**src/rtl/alu_result_writeback.sv**
```systemverilog
// Drains one captured vector ALU result to a 32-bit write port, one word per handshake.
// NARROW mode saturates each lane to OUT_W bits; WIDE mode emits each lane as low then high word.

module alu_wb_lane_sat #(
    parameter int LANE_W = 64,
    parameter int OUT_W  = 32
) (
    input  logic [LANE_W-1:0] i_lane,
    output logic [OUT_W-1:0]  o_word,
    output logic              o_sat
);
    // Signed OUT_W range limits, sign-extended to the full lane width.
    localparam logic signed [LANE_W-1:0] MAXV = {{(LANE_W-OUT_W+1){1'b0}}, {(OUT_W-1){1'b1}}};
    localparam logic signed [LANE_W-1:0] MINV = {{(LANE_W-OUT_W+1){1'b1}}, {(OUT_W-1){1'b0}}};

    logic signed [LANE_W-1:0] w_val;
    assign w_val = $signed(i_lane);

    always_comb begin
        o_word = i_lane[OUT_W-1:0];
        o_sat  = 1'b0;
        if (w_val > MAXV) begin
            o_word = {1'b0, {(OUT_W-1){1'b1}}};
            o_sat  = 1'b1;
        end else if (w_val < MINV) begin
            o_word = {1'b1, {(OUT_W-1){1'b0}}};
            o_sat  = 1'b1;
        end
    end
endmodule

module alu_result_writeback #(
    parameter int LANES  = 16,
    parameter int LANE_W = 64,
    parameter int OUT_W  = 32,
    parameter int ADDR_W = 8
) (
    input  logic                    i_clk,
    input  logic                    i_rst,
    input  logic                    i_start,
    input  logic                    i_wide,
    input  logic [ADDR_W-1:0]       i_base_addr,
    input  logic [LANES*LANE_W-1:0] i_alu_result,
    output logic                    o_wr_valid,
    input  logic                    i_wr_ready,
    output logic [ADDR_W-1:0]       o_wr_addr,
    output logic [OUT_W-1:0]        o_wr_data,
    output logic                    o_busy,
    output logic                    o_done,
    output logic [4:0]              o_sat_count
);
    localparam int IDX_W      = $clog2(2*LANES);
    localparam int LANE_IDX_W = $clog2(LANES);

    typedef enum logic [1:0] {S_IDLE, S_WRITE, S_DONE} state_t;

    state_t                   r_state, w_next;
    logic [LANES*LANE_W-1:0]  r_result;
    logic                     r_wide;
    logic [ADDR_W-1:0]        r_base;
    logic [IDX_W-1:0]         r_idx;
    logic [4:0]               r_sat_count;

    logic [LANES-1:0][OUT_W-1:0] w_sat_word;
    logic [LANES-1:0]            w_sat_flag;
    logic [LANE_IDX_W-1:0]       w_lane;
    logic [OUT_W-1:0]            w_wide_word;
    logic                        w_write;
    logic                        w_fire;
    logic                        w_last;

    // Saturation runs off the captured copy only, so live input changes never leak in.
    for (genvar g = 0; g < LANES; g++) begin : g_lane
        alu_wb_lane_sat #(.LANE_W(LANE_W), .OUT_W(OUT_W)) u_sat (
            .i_lane (r_result[g*LANE_W +: LANE_W]),
            .o_word (w_sat_word[g]),
            .o_sat  (w_sat_flag[g])
        );
    end

    assign w_write     = (r_state == S_WRITE);
    assign w_fire      = w_write & i_wr_ready;
    assign w_lane      = r_idx[LANE_IDX_W-1:0];
    // Lane is exactly two words, so the WIDE word index maps straight onto the flat vector.
    assign w_wide_word = r_result[r_idx*OUT_W +: OUT_W];
    assign w_last      = r_wide ? (r_idx == IDX_W'(2*LANES-1)) : (r_idx == IDX_W'(LANES-1));

    always_ff @(posedge i_clk) begin
        if (i_rst) r_state <= S_IDLE;
        else       r_state <= w_next;
    end

    always_comb begin
        w_next = r_state;
        case (r_state)
            S_IDLE:  if (i_start) w_next = S_WRITE;
            S_WRITE: if (w_fire && w_last) w_next = S_DONE;
            S_DONE:  w_next = S_IDLE;
            default: w_next = S_IDLE;
        endcase
    end

    always_ff @(posedge i_clk) begin
        if (i_rst) begin
            r_result    <= '0;
            r_wide      <= 1'b0;
            r_base      <= '0;
            r_idx       <= '0;
            r_sat_count <= '0;
        end else begin
            case (r_state)
                S_IDLE: begin
                    if (i_start) begin
                        r_result    <= i_alu_result;
                        r_wide      <= i_wide;
                        r_base      <= i_base_addr;
                        r_idx       <= '0;
                        r_sat_count <= '0;
                    end
                end
                S_WRITE: begin
                    if (w_fire) begin
                        r_idx <= r_idx + IDX_W'(1);
                        if (!r_wide && w_sat_flag[w_lane])
                            r_sat_count <= r_sat_count + 5'd1;
                    end
                end
                default: ;
            endcase
        end
    end

    // Outputs depend only on registered state, never on i_wr_ready.
    assign o_wr_valid  = w_write;
    assign o_wr_addr   = w_write ? r_base + ADDR_W'(r_idx) : '0;
    assign o_wr_data   = w_write ? (r_wide ? w_wide_word : w_sat_word[w_lane]) : '0;
    assign o_busy      = (r_state == S_WRITE) || (r_state == S_DONE);
    assign o_done      = (r_state == S_DONE);
    assign o_sat_count = r_sat_count;
endmodule

```
**config.mk**
```make
export PLATFORM = ihp-sg13g2
export DESIGN_NAME = alu_result_writeback
export DESIGN_NICKNAME = d
export VERILOG_FILES = /design/src/rtl/alu_result_writeback.sv
export SDC_FILE = /design/constraint.sdc
export NUM_CORES = 2
export LEC_CHECK = 0
export BUFFER_PORTS_ARGS = -buffer_cell sg13g2_buf_2
export CAP_MARGIN = 25
export CORE_ASPECT_RATIO = 1.25
export CORE_MARGIN = 24
export CORE_UTILIZATION = 48
export CTS_BUF_LIST = sg13g2_buf_4 sg13g2_buf_8 sg13g2_buf_16
export DETAILED_ROUTE_END_ITERATION = 7
export PLACE_DENSITY = 0.79
export SYNTH_ARGS = -nofsm -noshare
export SYNTH_HDL_FRONTEND = slang
export SYNTH_SLANG_ARGS = --single-unit
```
**constraint.sdc**
```tcl
create_clock -name i_clk -period 2.1 [get_ports i_clk]
set_clock_uncertainty 0.2 [all_clocks]
set_input_delay 0.105 -clock i_clk [delete_from_list [all_inputs] [get_ports i_clk]]
set_output_delay 0.105 -clock i_clk [all_outputs]
set_load 0.005 [all_outputs]
```
== Yosys cells after proc, flatten, opt, wreduce, memory -nomap -nowiden ==
Cells that the tools add are included.
Widths: inputs -> output; s select.
Storage, ports and cells
  bits of input ports: 1037
  word-level logic and storage cells: 143
  register bits: 1045
Operators by class
  $add $sub $neg: 3
  shift-type cells: 1
  bitwise operators: 1
  equal/unequal tests: 8
  $lt $le $gt $ge: 33
  reductions and logical operators: 10
  muxes and demuxes: 81
Operators with widths (count)
  $mux 32: 35
  $gt 64x32->1 const B: 16
  $lt 64x32->1 const B: 16
  $shiftx 1024x11->32: 1
  $bmux 32 s4: 1
  $mux 1: 34
  $mux 5: 4
  $pmux 5 s2: 2
  $add 5x1->5 const B: 2
  $add 8x5->8: 1
  $mux 8: 1
  $ne 2x1->1 const B: 3
  $eq 5x4->1 const B: 1
  $eq 5x5->1 const B: 1
  $lt 4x5->1 const B: 1
  $bmux 1 s4: 1
  $mux 2: 2
  $pmux 2 s2: 1
  $reduce_and 2->1: 2
  $reduce_and 4->1: 1
  $reduce_and 3->1: 1
  $eq 2x1->1 const B: 1
  $eq 2x2->1 const B: 1
  $logic_and 1x1->1: 2
  other kinds (6): 6

== Logic depth before layout (Yosys ltp) ==
  depth after elaboration: 9
  gate-level depth with buffers: 12
  mapped depth without buffers: 8

== Hierarchy ==
From an unflattened synthesis, not the netlist that was laid out.
Unflattened totals
  cells, all modules: 7860
  area total of the unflattened synthesis: 123248.5 um^2
Modules (own cells, without submodules)
  alu_result_writeback: cells each 5764, times used 1, area an instance 103004.0 um^2
  alu_wb_lane_sat: cells each 131, times used 16, area an instance 1265.3 um^2

== Least setup slack after synthesis ==
Ideal clock, no wire load.
  path type: reg2out
  start point: register r_idx[0]
  end point: output o_wr_data[0]
  cell stages (with the launch flop): 10
  required time: 1.795 ns
  setup slack: 0.387 ns
  data arrival time: 1.408 ns
  cell sequence: dfrbpq_1 buf_4 buf_8 buf_4 buf_2 mux4_1 mux4_1 mux2_1 a22oi_1 nand3_1
Between the ends
  word-level cells in the longest chain between the ends: 4
  elaborated cells between the ends (all ways): 5
  classes of those cells: 1 x shift; 4 x mux
Ends and longest elaborated chain
  start, declared: RTL line 61  | logic [IDX_W-1:0] r_idx;
  start signal, assigned: RTL line 123  | r_idx <= r_idx + IDX_W'(1);
  branches (longest 2 deep; another with $shiftx 1024x11->32)
  $mux 32 (*) (2 in series): RTL line 136  | assign o_wr_data = w_write ? (r_wide ? w_wide_word : w_sat_word[w_lane]) : '0;
  end, declared: RTL line 47  | output logic [OUT_W-1:0] o_wr_data,
Every way passes the cells marked *. The select of a mux whose other input is x is not followed.

== Final worst setup path ==
  start point: register r_result[378]
  end point: output o_wr_data[16]
Between the ends
  word-level cells in the longest chain between the ends: 7
  elaborated cells between the ends (all ways): 8
  classes of those cells: 2 x order compare; 6 x mux
Ends and longest elaborated chain
  start, declared: RTL line 58  | logic [LANES*LANE_W-1:0] r_result;
  start signal, assigned: RTL line 114  | r_result <= i_alu_result;
  $lt 64x32->1: RTL line 25  | end else if (w_val < MINV) begin
  $mux 32: RTL line 25
  $mux 32 (*): RTL line 22  | if (w_val > MAXV) begin
  $bmux 32 s4 (*): RTL line 136
  $mux 32 (not written as such) (*): RTL line 136
  $mux 32 (*) (2 in series): RTL line 136
Mark *: on every way between the ends. The rest lies on a longest branch, timed or not. The select of a mux whose other input is x is not followed.

==> results_dict.tcl <==
set metrics [dict create \
    fill_cells 6672 \
    totalWireLength_um 712000 \
    die_h_um 579 \
    grt_pass1_wl_um 889000 \
    min_to "r_result[838]" \
    design_area_um2 181000 \
    violations "max-fanout violations, negative setup slack" \
    p_switching_uw 14900 \
    place_inst 9943 \
    min_path_type "input pin to flop" \
    slew_headroom_pct 77.5 \
    clock_latency_ps 450 \
    cts-root-buf "buf_16" \
    core_area_um2 223000 \
    ys.warnings.count 1 \
    dpl-instance-area_um2 137000 \
    min_period_over_period_pct 159 \
    drt_iter0_drc 19600 \
    finalWorstSetupSlack_ps -1250 \
    outcome "complete, but fails checks" \
    total_power_uw 61200 \
    clk_path_buf_depth 4 \
    taps 0 \
    netlist_instances 6483 \
    crit_required_ps 1790 \
    ys_types 40 \
    grt_pass1_vias 85400 \
    p_int_uw 46200 \
    ir_drop_uv 16200 \
    setup-tns-final_ps -40780 \
    end_kind "output port" \
    mostFrequentLayoutCells "nand2_1 (2140), dlygate4sd3_1 (1969), buf_2 (1440), buf_1 (1439), a21oi_1 (1170)" \
    rrSetupSlack_ps -520 \
    cts.sinks 1045 \
    routedWlPerCell_um 58.2 \
    timing.fmax_mhz 299 \
    critPathArrivalTime_ps 3040 \
    hp-start "i_alu_result[838]" \
    grt_usage_pct 30.7 \
    vias 99500 \
    worst_pin_slew_ps 564 \
    grt_overflow_total 0 \
    slew_viol_final 0 \
    final_cells 12200 \
    final_nets 13200 \
    synth_area_per_cell_um2 16.7 \
    setup_viol 93 \
    firstDrtPassIters 8 \
    path_cells "nor4_2, nand4_1, buf_4, o21ai_1, buf_4, buf_1, nand2b_2, a221oi_1, buf_2, nand4_1, nand4_1, buf_4, nand3_1, buf_2" \
    rsz0062_at_grt "true" \
    reg2reg_depth 13 \
    finalHoldViolCount 0 \
    dr_wl_metal4_um 229000 \
    drv_fanout 1 \
    yosys-top-cells-area "dfrbpq_1 (47%), nand2_1 (15%), mux4_1 (11%)" \
    p_clk_share_pct 33.4 \
    hold_depth 4 \
    max_cap_violations 0 \
    cts_buffers 180 \
    hpwl_um 380000 \
    leakagePower_uw 4.74 \
    switching_share_pct 24.4 \
    crit_path_top_delay_cell "nand4_1" \
    clk_pin_slew_ps 30 \
    synth-seq-cells 1045 \
    cp_max_fo 5 \
    worstReg2RegEnd "o_sat_count[2]" \
    grt_start_max_net_pins 17 \
    final_common_cell "nand2_1" \
    critPathLaunchType "flop" \
    io_buffer_count 1084 \
    wl_metal3_um 221000 \
    period_minus_slack_ps 3350 \
    drcViolationCount 0 \
    metal2_length_um 245000 \
    num_rows 139 \
    power_density_nw_per_um2 338 \
    syn2layout_area_growth_pct 67.0 \
    antenna_found_initial 26 \
    seq_area_frac_synth_pct 47.3 \
    slowest_delay_ps 300 \
    cts_tree "built" \
    seq_power_share_pct 48.1 \
    layout-drive-gt1-share_pct 17.2 \
    finish.utilization_pct 81.0 \
    synth_top_cell_by_area "dfrbpq_1" \
    synth_top_area_share_pct 47.3 \
    final_antenna_net_count 0 \
    synth-main-ff-cell "dfrbpq_1" \
    die_area_um2 274000 \
    die_w_um 473 \
    via_per_inst 8.13 \
    crit_type "flop to output port" \
    comb_power_share_pct 18.5 \
    ios 1085 \
    r2r_start "r_result[51]" \
    synthesis.area_um2 108000 \
    start_util_pct 48.5 \
    gp_congestion 0.747 \
    h-tree-depth 5 \
]
==> timing repair <==
item	CTS	global route
endpoints found under the setup margin	47	169
gates cloned	0	0
hold buffers	1967	2
resized for setup	131	192
hold endpoints to repair	1045	2
pin swaps	140	138
setup buffers	79	52
==> layout make-up <==
type / count / area [um2] / share of cell area (%)
Antenna cell: 31 / 169 / 0.0933
Inverter: 25 / 138 / 0.0763
Tie cell: 1045 / 7580 / 4.20
Clock buffer: 184 / 8320 / 4.60
Multi-Input combinational cell: 4792 / 51800 / 28.6
Sequential cell: 1045 / 51300 / 28.4
Timing Repair Buffer: 5116 / 61500 / 34.0
==> cells by family (layout without fill, tap and decap cells) <==
kind of cell | after synthesis | after routing | share of synthesized area [%]
flip-flops | 1045 | 1045 | 47.3
XOR/XNOR | 11 | 11 | 0.147
buffers and inverters | 645 | 5325 | 5.41
AO/OA/AOI/OAI | 1620 | 1620 | 14.2
multiplexers | 357 | 357 | 11.9
AND/OR/NAND/NOR | 2804 | 2804 | 21.0
other | 1 | 1076 | 0.00670
==> synthesized netlist by cell type (all sizes together) (49+ instances only) <==
cell type	count
nor2	54
a21oi	1188
nand3	49
nand4	228
a22oi	78
a221oi	97
nand2	2175
nor4	160
mux4	322
nand2b	72
o21ai	251
dfrbpq	1045
buf	620
==> per-stage QoR <==
stage	hold slack [ps]	setup WS (ps)
finish	101	-1250
global placement	78.1	-457
floorplan	10.8	387
detailed placement	79.0	-466
CTS	0.353	-891
global route	3.64	-1280
==> sequential cells by signal, summed over array words and instances, names as in the netlist <==
register     cells
r_state          2
r_base           8
r_result      1024
o_sat_count      5
r_wide           1
r_idx            5
==> power groups by stage <==
stage	clock [uW]	sequential, uW	combinational [uW]
final	20400	29400	11300
after global routing	20500	29400	11200
after CTS	19000	29200	9160
after detailed placement	0	29300	6790
after global placement	0	29300	6630
after floorplan	0	29000	3260
==> routing by layer <==
layer   part of all wire [%]  global-route usage (%)  up-vias
Metal2                    34                    65.1    45300
Metal1                     -                       -    34700
Metal5                   2.3                   0.771        -
Metal3                    31                    34.8    16400
Metal4                    32                    27.6     3041
==> worst max-delay path by stage <==
stage | from | end | slack [ps]
2_1_floorplan | r_idx[0] | o_wr_data[0] | 390
3_3_place_gp | r_result[313] | o_wr_data[15] | -460
3_5_place_dp | r_result[377] | o_wr_data[15] | -470
4_1_cts | r_result[378] | o_wr_data[29] | -890
5_1_grt | r_result[368] | o_wr_data[16] | -1280
6_report | r_result[378] | o_wr_data[16] | -1250
==> critical path, delay by kind of cell, from the launching register on <==
kind | cells | cell delay [ps]
buf+inv | 6 | 940
compound gates | 2 | 270
flops | 1 | 190
simple gates | 6 | 1210
Power figures use the tool's default switching activity.
